==> config.mk <==
export PLATFORM = ihp-sg13g2
export DESIGN_NAME = age_rr_arbiter_flat
export DESIGN_NICKNAME = d
export VERILOG_FILES = /design/src/rtl/age_rr_arbiter_if.sv /design/src/rtl/age_rr_arbiter.sv /design/src/flat_wrapper.sv
export SDC_FILE = /design/constraint.sdc
export NUM_CORES = 1
export LEC_CHECK = 0
export BUFFER_PORTS_ARGS = -buffer_cell sg13g2_buf_2
export CELL_PAD_IN_SITES_DETAIL_PLACEMENT = 1
export CELL_PAD_IN_SITES_GLOBAL_PLACEMENT = 1
export CORE_AREA = 20 20 93 150
export CTS_BUF_LIST = sg13g2_buf_4
export CTS_CLUSTER_DIAMETER = 60
export DETAILED_ROUTE_END_ITERATION = 10
export DIE_AREA = 0 0 113 170
export PLACE_DENSITY_LB_ADDON = 0.1
export SETUP_SLACK_MARGIN = 0.4
export SYNTH_ARGS = -nofsm -noshare
export SYNTH_HDL_FRONTEND = slang
export SYNTH_SLANG_ARGS = --single-unit
==> constraint.sdc <==
create_clock -name clk -period 1.22 [get_ports clk]
set_input_delay 0.183 -clock clk [delete_from_list [all_inputs] [get_ports clk]]
set_output_delay 0.183 -clock clk [all_outputs]
set_load 0.005 [all_outputs]
==> src/rtl/age_rr_arbiter_if.sv <==
// ============================================================================
// Module      : age_rr_arbiter_if
// Description : Two-source merge handshake bundle for age_rr_arbiter.
// Revision    : 1.0 - initial release
// ============================================================================
`default_nettype none

interface age_rr_arbiter_if #(
    parameter int DATA_WIDTH  = 8,
    parameter int COUNT_WIDTH = 4
);
    logic [DATA_WIDTH-1:0]  a_data;
    logic                   a_vld;
    logic                   a_rdy;
    logic [COUNT_WIDTH-1:0] a_count;
    logic [DATA_WIDTH-1:0]  b_data;
    logic                   b_vld;
    logic                   b_rdy;
    logic [COUNT_WIDTH-1:0] b_count;
    logic                   cnt_en;
    logic [DATA_WIDTH-1:0]  odata;
    logic                   odata_vld;
    logic                   odata_rdy;
    logic [COUNT_WIDTH-1:0] ocount;
    logic                   osrc;

    modport slave (
        input  a_data, a_vld, a_count, b_data, b_vld, b_count, cnt_en, odata_rdy,
        output a_rdy, b_rdy, odata, odata_vld, ocount, osrc
    );

    modport master (
        output a_data, a_vld, a_count, b_data, b_vld, b_count, cnt_en, odata_rdy,
        input  a_rdy, b_rdy, odata, odata_vld, ocount, osrc
    );
endinterface

`default_nettype wire

==> src/rtl/age_rr_arbiter.sv <==
// ============================================================================
// Module      : age_rr_arbiter
// Description : Two-input round-robin arbiter with age override and a single
//               registered output stage that carries the item's age along.
// Revision    : 1.0 - initial release
// ============================================================================
`default_nettype none

module age_rr_arbiter #(
    parameter int DATA_WIDTH  = 8,
    parameter int COUNT_WIDTH = 4,
    parameter int AGE_LIMIT   = 12,
    parameter int STAT_WIDTH  = 16
) (
    input  logic                  clk,
    input  logic                  rst_n,
    age_rr_arbiter_if.slave       bus,
    output logic [STAT_WIDTH-1:0] aged_grants
);

    localparam logic [COUNT_WIDTH-1:0] c_AGE_LIMIT = COUNT_WIDTH'(AGE_LIMIT);

    logic [DATA_WIDTH-1:0]  odata_q, odata_d;
    logic                   odata_vld_q, odata_vld_d;
    logic [COUNT_WIDTH-1:0] ocount_q, ocount_d;
    logic                   osrc_q, osrc_d;
    logic                   last_grant_q, last_grant_d;
    logic [STAT_WIDTH-1:0]  aged_grants_q, aged_grants_d;

    logic w_free;
    logic w_aged_a;
    logic w_aged_b;
    logic w_any_vld;
    logic w_grant_b;
    logic w_age_rule;
    logic w_xfer;

    // Saturating +cnt_en; an already-saturated count must not wrap to zero.
    function automatic logic [COUNT_WIDTH-1:0] sat_inc(
        input logic [COUNT_WIDTH-1:0] v,
        input logic                   en
    );
        return (en && (v != '1)) ? v + COUNT_WIDTH'(1) : v;
    endfunction

    always_comb begin
        w_free     = !odata_vld_q || bus.odata_rdy;
        w_aged_a   = bus.a_vld && (bus.a_count >= c_AGE_LIMIT);
        w_aged_b   = bus.b_vld && (bus.b_count >= c_AGE_LIMIT);
        w_any_vld  = bus.a_vld || bus.b_vld;
        w_grant_b  = 1'b0;
        w_age_rule = 1'b0;
        if (bus.a_vld && bus.b_vld) begin
            if ((w_aged_a || w_aged_b) && (bus.a_count != bus.b_count)) begin
                w_grant_b  = bus.b_count > bus.a_count;
                w_age_rule = 1'b1;
            end else begin
                w_grant_b  = !last_grant_q;
            end
        end else if (bus.b_vld) begin
            w_grant_b = 1'b1;
        end
        w_xfer = w_free && w_any_vld;
    end

    assign bus.a_rdy = w_free && bus.a_vld && !w_grant_b;
    assign bus.b_rdy = w_free && bus.b_vld && w_grant_b;

    always_comb begin
        odata_d       = odata_q;
        odata_vld_d   = odata_vld_q;
        ocount_d      = ocount_q;
        osrc_d        = osrc_q;
        last_grant_d  = last_grant_q;
        aged_grants_d = aged_grants_q;
        if (w_xfer) begin
            odata_d      = w_grant_b ? bus.b_data : bus.a_data;
            osrc_d       = w_grant_b;
            odata_vld_d  = 1'b1;
            last_grant_d = w_grant_b;
            ocount_d     = sat_inc(w_grant_b ? bus.b_count : bus.a_count, bus.cnt_en);
            if (w_age_rule && (aged_grants_q != '1)) begin
                aged_grants_d = aged_grants_q + STAT_WIDTH'(1);
            end
        end else if (odata_vld_q && bus.odata_rdy) begin
            odata_vld_d = 1'b0;
        end else if (odata_vld_q) begin
            // Held item keeps ageing while downstream stalls.
            ocount_d = sat_inc(ocount_q, bus.cnt_en);
        end
    end

    always_ff @(posedge clk or negedge rst_n) begin
        if (!rst_n) begin
            odata_q       <= '0;
            odata_vld_q   <= 1'b0;
            ocount_q      <= '0;
            osrc_q        <= 1'b0;
            last_grant_q  <= 1'b1;
            aged_grants_q <= '0;
        end else begin
            odata_q       <= odata_d;
            odata_vld_q   <= odata_vld_d;
            ocount_q      <= ocount_d;
            osrc_q        <= osrc_d;
            last_grant_q  <= last_grant_d;
            aged_grants_q <= aged_grants_d;
        end
    end

    assign bus.odata     = odata_q;
    assign bus.odata_vld = odata_vld_q;
    assign bus.ocount    = ocount_q;
    assign bus.osrc      = osrc_q;
    assign aged_grants   = aged_grants_q;

endmodule

`default_nettype wire
==> src/flat_wrapper.sv <==
// flat-port wrapper written by rule: the top's interface ports become plain ports
module age_rr_arbiter_flat 
#(
    parameter int DATA_WIDTH  = 8,
    parameter int COUNT_WIDTH = 4,
    parameter int AGE_LIMIT   = 12,
    parameter int STAT_WIDTH  = 16
)
  (clk, rst_n, aged_grants, bus_a_data, bus_a_vld, bus_a_count, bus_b_data, bus_b_vld, bus_b_count, bus_cnt_en, bus_odata_rdy, bus_a_rdy, bus_b_rdy, bus_odata, bus_odata_vld, bus_ocount, bus_osrc);
  age_rr_arbiter_if #(.DATA_WIDTH(DATA_WIDTH), .COUNT_WIDTH(COUNT_WIDTH)) bus_i ();
  input  logic clk;
  input  logic rst_n;
  output logic [STAT_WIDTH-1:0] aged_grants;
  input wire logic [$bits(bus_i.a_data)-1:0] bus_a_data;
  input wire logic [$bits(bus_i.a_vld)-1:0] bus_a_vld;
  input wire logic [$bits(bus_i.a_count)-1:0] bus_a_count;
  input wire logic [$bits(bus_i.b_data)-1:0] bus_b_data;
  input wire logic [$bits(bus_i.b_vld)-1:0] bus_b_vld;
  input wire logic [$bits(bus_i.b_count)-1:0] bus_b_count;
  input wire logic [$bits(bus_i.cnt_en)-1:0] bus_cnt_en;
  input wire logic [$bits(bus_i.odata_rdy)-1:0] bus_odata_rdy;
  output wire logic [$bits(bus_i.a_rdy)-1:0] bus_a_rdy;
  output wire logic [$bits(bus_i.b_rdy)-1:0] bus_b_rdy;
  output wire logic [$bits(bus_i.odata)-1:0] bus_odata;
  output wire logic [$bits(bus_i.odata_vld)-1:0] bus_odata_vld;
  output wire logic [$bits(bus_i.ocount)-1:0] bus_ocount;
  output wire logic [$bits(bus_i.osrc)-1:0] bus_osrc;
  assign bus_i.a_data = bus_a_data;
  assign bus_i.a_vld = bus_a_vld;
  assign bus_i.a_count = bus_a_count;
  assign bus_i.b_data = bus_b_data;
  assign bus_i.b_vld = bus_b_vld;
  assign bus_i.b_count = bus_b_count;
  assign bus_i.cnt_en = bus_cnt_en;
  assign bus_i.odata_rdy = bus_odata_rdy;
  assign bus_a_rdy = bus_i.a_rdy;
  assign bus_b_rdy = bus_i.b_rdy;
  assign bus_odata = bus_i.odata;
  assign bus_odata_vld = bus_i.odata_vld;
  assign bus_ocount = bus_i.ocount;
  assign bus_osrc = bus_i.osrc;
  age_rr_arbiter #(.DATA_WIDTH(DATA_WIDTH), .COUNT_WIDTH(COUNT_WIDTH), .AGE_LIMIT(AGE_LIMIT), .STAT_WIDTH(STAT_WIDTH)) u_core (.clk(clk), .rst_n(rst_n), .bus(bus_i), .aged_grants(aged_grants));
endmodule
# Word-level counts from Yosys, hierarchy flattened
# Index checks and enable logic that the tools add are counted.
dict set report op_classes {
  addsub 3
  n_lt_le_gt_ge 3
  eq_ne 5
  n_mux 14
  reduce_logical 24
}
# cell count
set op_table {}
lappend op_table {{4-bit 2-to-1 mux} 6}
lappend op_table {{16-bit by 1-bit adder with 16-bit output, second input constant} 1}
lappend op_table {{16-bit inequality test, second input constant} 1}
lappend op_table {{1-bit logical AND} 13}
lappend op_table {{4-bit by 1-bit adder with 4-bit output, second input constant} 2}
lappend op_table {{4-bit greater-or-equal comparator, second input constant} 2}
lappend op_table {{8-bit 2-to-1 mux} 1}
lappend op_table {{4-bit inequality test, second input constant} 2}
lappend op_table {{1-bit 2-to-1 mux} 7}
lappend op_table {{2-bit nonzero test} 3}
lappend op_table {{4-bit greater-than comparator} 1}
lappend op_table {{4-bit inequality test} 1}
lappend op_table {{1-bit logical NOT} 3}
lappend op_table {{1-bit logical OR} 3}
lappend op_table {{3-bit AND reduction} 1}
lappend op_table {{2-bit by 1-bit inequality test with 1-bit output, second input constant} 1}
lappend op_table {{2-bit AND reduction} 1}
dict set report totals {
  register_bits 31
  input_bits 30
  output_inout_bits 32
  elab_cells 55
}

# Logic depth before layout (Yosys ltp)
dict set report logic_depth {
  ltp_word 11
  depth_mapped 8
  ltp_nobuf 5
}

# Least setup slack after synthesis
# OpenSTA, ideal clock, no wires.
dict set report synth_timing {
  kind {register to register}
  from {register u_core.aged_grants_q[0], in the netlist u_core.aged_grants[0]}
  to {register u_core.aged_grants_q[14], in the netlist u_core.aged_grants[14]}
  setup_time_ns 0.122
  arrival_time_ns 1.144
  t_required_ns 1.098
  setup_slack_ns -0.046
  stages_incl_launch_ff 6
  path_buffers 0
  period_less_slack_ns 1.266
  cell_sequence {dfrbpq_1 -> and4_2 -> nand4_1 -> nor4_2 -> and3_1 -> mux2_1}
}
dict set report synth_via {
  elab_chain_len 3
  word_cells_on_any_way 4
  classes_between {1 x add/sub; 1 x eq/ne; 2 x reduce/logical}
}
# item line_no
set synth_lines {}
lappend synth_lines {{start, declared} age_rr_arbiter.sv:28} ;# logic [STAT_WIDTH-1:0] aged_grants_q, aged_grants_d;
lappend synth_lines {{start signal, assigned} age_rr_arbiter.sv:107} ;# aged_grants_q <= aged_grants_d;
lappend synth_lines {{branches (longest 3 deep; another with 16-bit by 1-bit adder with 16-bit output)} --}
# Several ways; the timed one is not identified.
# A chain may end at the register's enable or synchronous reset.

# Worst setup path after layout
dict set report layout_timing {
  from {register u_core.aged_grants_q[3], in the netlist u_core.aged_grants[3]}
  to {register u_core.aged_grants_q[14], in the netlist u_core.aged_grants[14]}
}
# The elaborated chain is that of the path after synthesis.

==> results.toml <==
[clock_tree]
worstSkewPairLatency_ns = 0.22
cts_tree = "built"
cts_root_buffer = "buf_4"
cts_buffers = 9
hold_buffers = 0
clk_pin_slew_ns = 0.04
htreeDepth = 3
cts_buffer_depth = 2
clock_sinks = 31

[power]
powerDensity_nw_per_um2 = 523
ir_worst_vdd_v = 0.00480
power.leakage_uw = 0.231

[setup_path]
critPathSlowestCell = "dfrbpq_2"
critical-path-top-delay-family = "simple AND/OR/NAND/NOR gates"
r2r-end = "u_core.aged_grants[14]"
path_buf_inv = 2
r2r_slack_ns = -0.04
critPathKind = "reg2reg"
r2r-start = "u_core.aged_grants[3]"
end_kind = "flip-flop"
worst-endpoint-required_ns = 1.33
crit_arrival_ns = 1.37
start_kind = "flip-flop"
crit_cells = 7
crit_end = "u_core.aged_grants[14]"
worstPathCellList = "and4_2 > nand4_1 > buf_2 > nor4_2 > buf_1 > and3_1 > mux2_1"
r2r_cells = 7
crit_start = "u_core.aged_grants[3]"
cp_max_fo = 3
cp_slowest_stage_delay_ns = 0.19

[logic_synthesis]
syn_inst = 217
synth_warnings = 1
netlist_area_sq_um = 3400
synth_nets = 247
synth_top_flop_cell = "dfrbpq_1"
ys_seq_area_frac = 0.447
synth_cell_types = 27
synth_largest_area_cell = "dfrbpq_1"
ys_seq_elements = 31
avgSynthCellArea_sq_um = 15.7
ys_top_cells_by_area = "dfrbpq_1 (45%), xnor2_1 (7.3%), nand3_1 (7.2%)"
yosysTopAreaCellShare = 0.447

[timing]
hold_viol_final = 0
fin_crit_ns = 1.26
fin_crit_sh = 1.04
slew_violations = 0
maxSlewHeadroom = 0.907
fmax_ghz = 0.792
worst_pin_slew_ns = 0.233
hold_slack_ns = 0.170
rsz0062_at_grt = "yes"
skew_ns = 0.00865
fanout_violations = 0
finalWorstSetupSlack_ns = -0.0432
setup_violations = 3

[outcome]
violations = "setup timing"
status = "complete, but fails checks"

[die]
rows = 33
ios = 62
nWellTaps = 0
die_area_sq_um = 19200
die_height_um = 170
core_sq_um = 9040
initial_core_util = 0.376
die_w_um = 113

[global_routing]
gr-total-overflow = 0
grt_max_degree = 9
track_usage = 0.0741
grt_pass1_wl_mm = 14.9
antenna_found_initial = 0
grt.metal3_usage = 0.0873
top_usage_layer = "Metal2"
use_metal4 = 0
use_metal2 = 0.226
grt_pass1_vias = 2116

[route]
via_count = 2142
first_pass_iters = 4
wl_per_cell_um = 28.6
drc_errors = 0
first_iter_violations = 160
viasPerCell = 5.76
drtAntennaViolNets = 0
wl_mm = 10.6

[final_layout]
areaGrowthSynthToFinish_pct = 58.2
final_area_sq_um = 5380
final_common_cell = "buf_2"
instances_no_fill = 372
layout_common_cells = "buf_2 (76), buf_1 (53), nand3_1 (27), dfrbpq_1 (23), nand4_1 (19)"
diodes = 0
nNetsFinal = 397
fin_util = 0.595
drive_gt1_frac = 0.409

[placed_design]
dp_cells = 314
place_area_sq_um = 4290
port_buffers = 61
dp_slack_ns = -0.0614
hpwl_mm = 7.57
globalplace.congestion = 0.519

[worst_hold_path]
min_path_type = "in2reg"
hold_depth = 3

[run]
cap_violations = 0
area by class of cell:
cell class,count,area (sq um)
Multi-Input combinational cell,171,1920
Fill cell,638,3670
Timing Repair Buffer,150,1730
Clock inverter,7,38.1
Inverter,4,21.8
Clock buffer,9,131
Sequential cell,31,1530
power breakdown:
part,switching (uW),internal [uW]
logic,294,351
clock network,273,287
registers,61.6,1540
total,629,2180
metrics by stage:
step                setup TNS (ns)  total power, uW
floorplan                        0             1860
global placement            -0.204             2090
detailed placement          -0.337             2100
CTS                              0             2740
global route                -0.502             2930
finish                     -0.0805             2810
synth_stat cells (2+ instances only):
cell / count
and4_1: 2
inv_1: 4
buf_2: 3
nor2_1: 10
nand2_1: 19
a221oi_1: 2
nand4_1: 19
nand3_1: 27
nand2b_1: 7
and3_1: 6
mux2_1: 3
a21o_1: 6
xnor2_1: 17
buf_1: 8
o21ai_1: 8
nor2b_1: 3
dfrbpq_1: 31
a21oi_1: 14
nor3_1: 5
and2_1: 11
nand3b_1: 6
registers in the layout (all words and copies together) (netlist names):
| signal | cells |
|---|---|
| u_core.bus.odata | 8 |
| u_core.aged_grants | 16 |
| u_core.last_grant_q | 1 |
| u_core.bus.ocount | 4 |
| u_core.bus.odata_vld | 1 |
| u_core.bus.osrc | 1 |
repair_timing:
action / CTS / global route
resized for setup: 42 / 38
setup endpoints to repair: 32 / 39
setup buffers: 29 / 13
pin swaps: 27 / 22
worst register-to-register path, stage delays in order, from the launching register on:
cell      delay (ns)
dfrbpq_2        0.19
and4_2          0.19
nand4_1         0.09
buf_2           0.11
nor4_2          0.15
buf_1           0.12
and3_1          0.14
mux2_1          0.16
cells by family after synthesis:
family                    Yosys count  synth area share
xor gates and xnor gates           17            0.0726
and+or+nand+nor                   121             0.343
muxes                               3            0.0160
DFF                                31             0.447
buffers and inverters              15            0.0315
AOI/OAI and AO/OA                  30            0.0897
per-layer routing:
metal / up-vias / wire, um
Metal5: - / 0
Metal4: 0 / 255
Metal3: 32 / 3560
Metal2: 1001 / 6820
Metal1: 1109 / -
worst min-delay path by stage:
stage                                 from                     end  slack (ns)
finish                       bus_b_data[0]     u_core.bus.odata[0]        0.17
global route                 bus_b_data[3]     u_core.bus.odata[3]        0.16
CTS                          bus_b_data[4]     u_core.bus.odata[4]        0.15
detailed placement   u_core.aged_grants[2]   u_core.aged_grants[2]        0.28
global placement    u_core.aged_grants[11]  u_core.aged_grants[11]        0.28
floorplan              u_core.last_grant_q     u_core.last_grant_q        0.26
(Power assumes the default switching activity.)
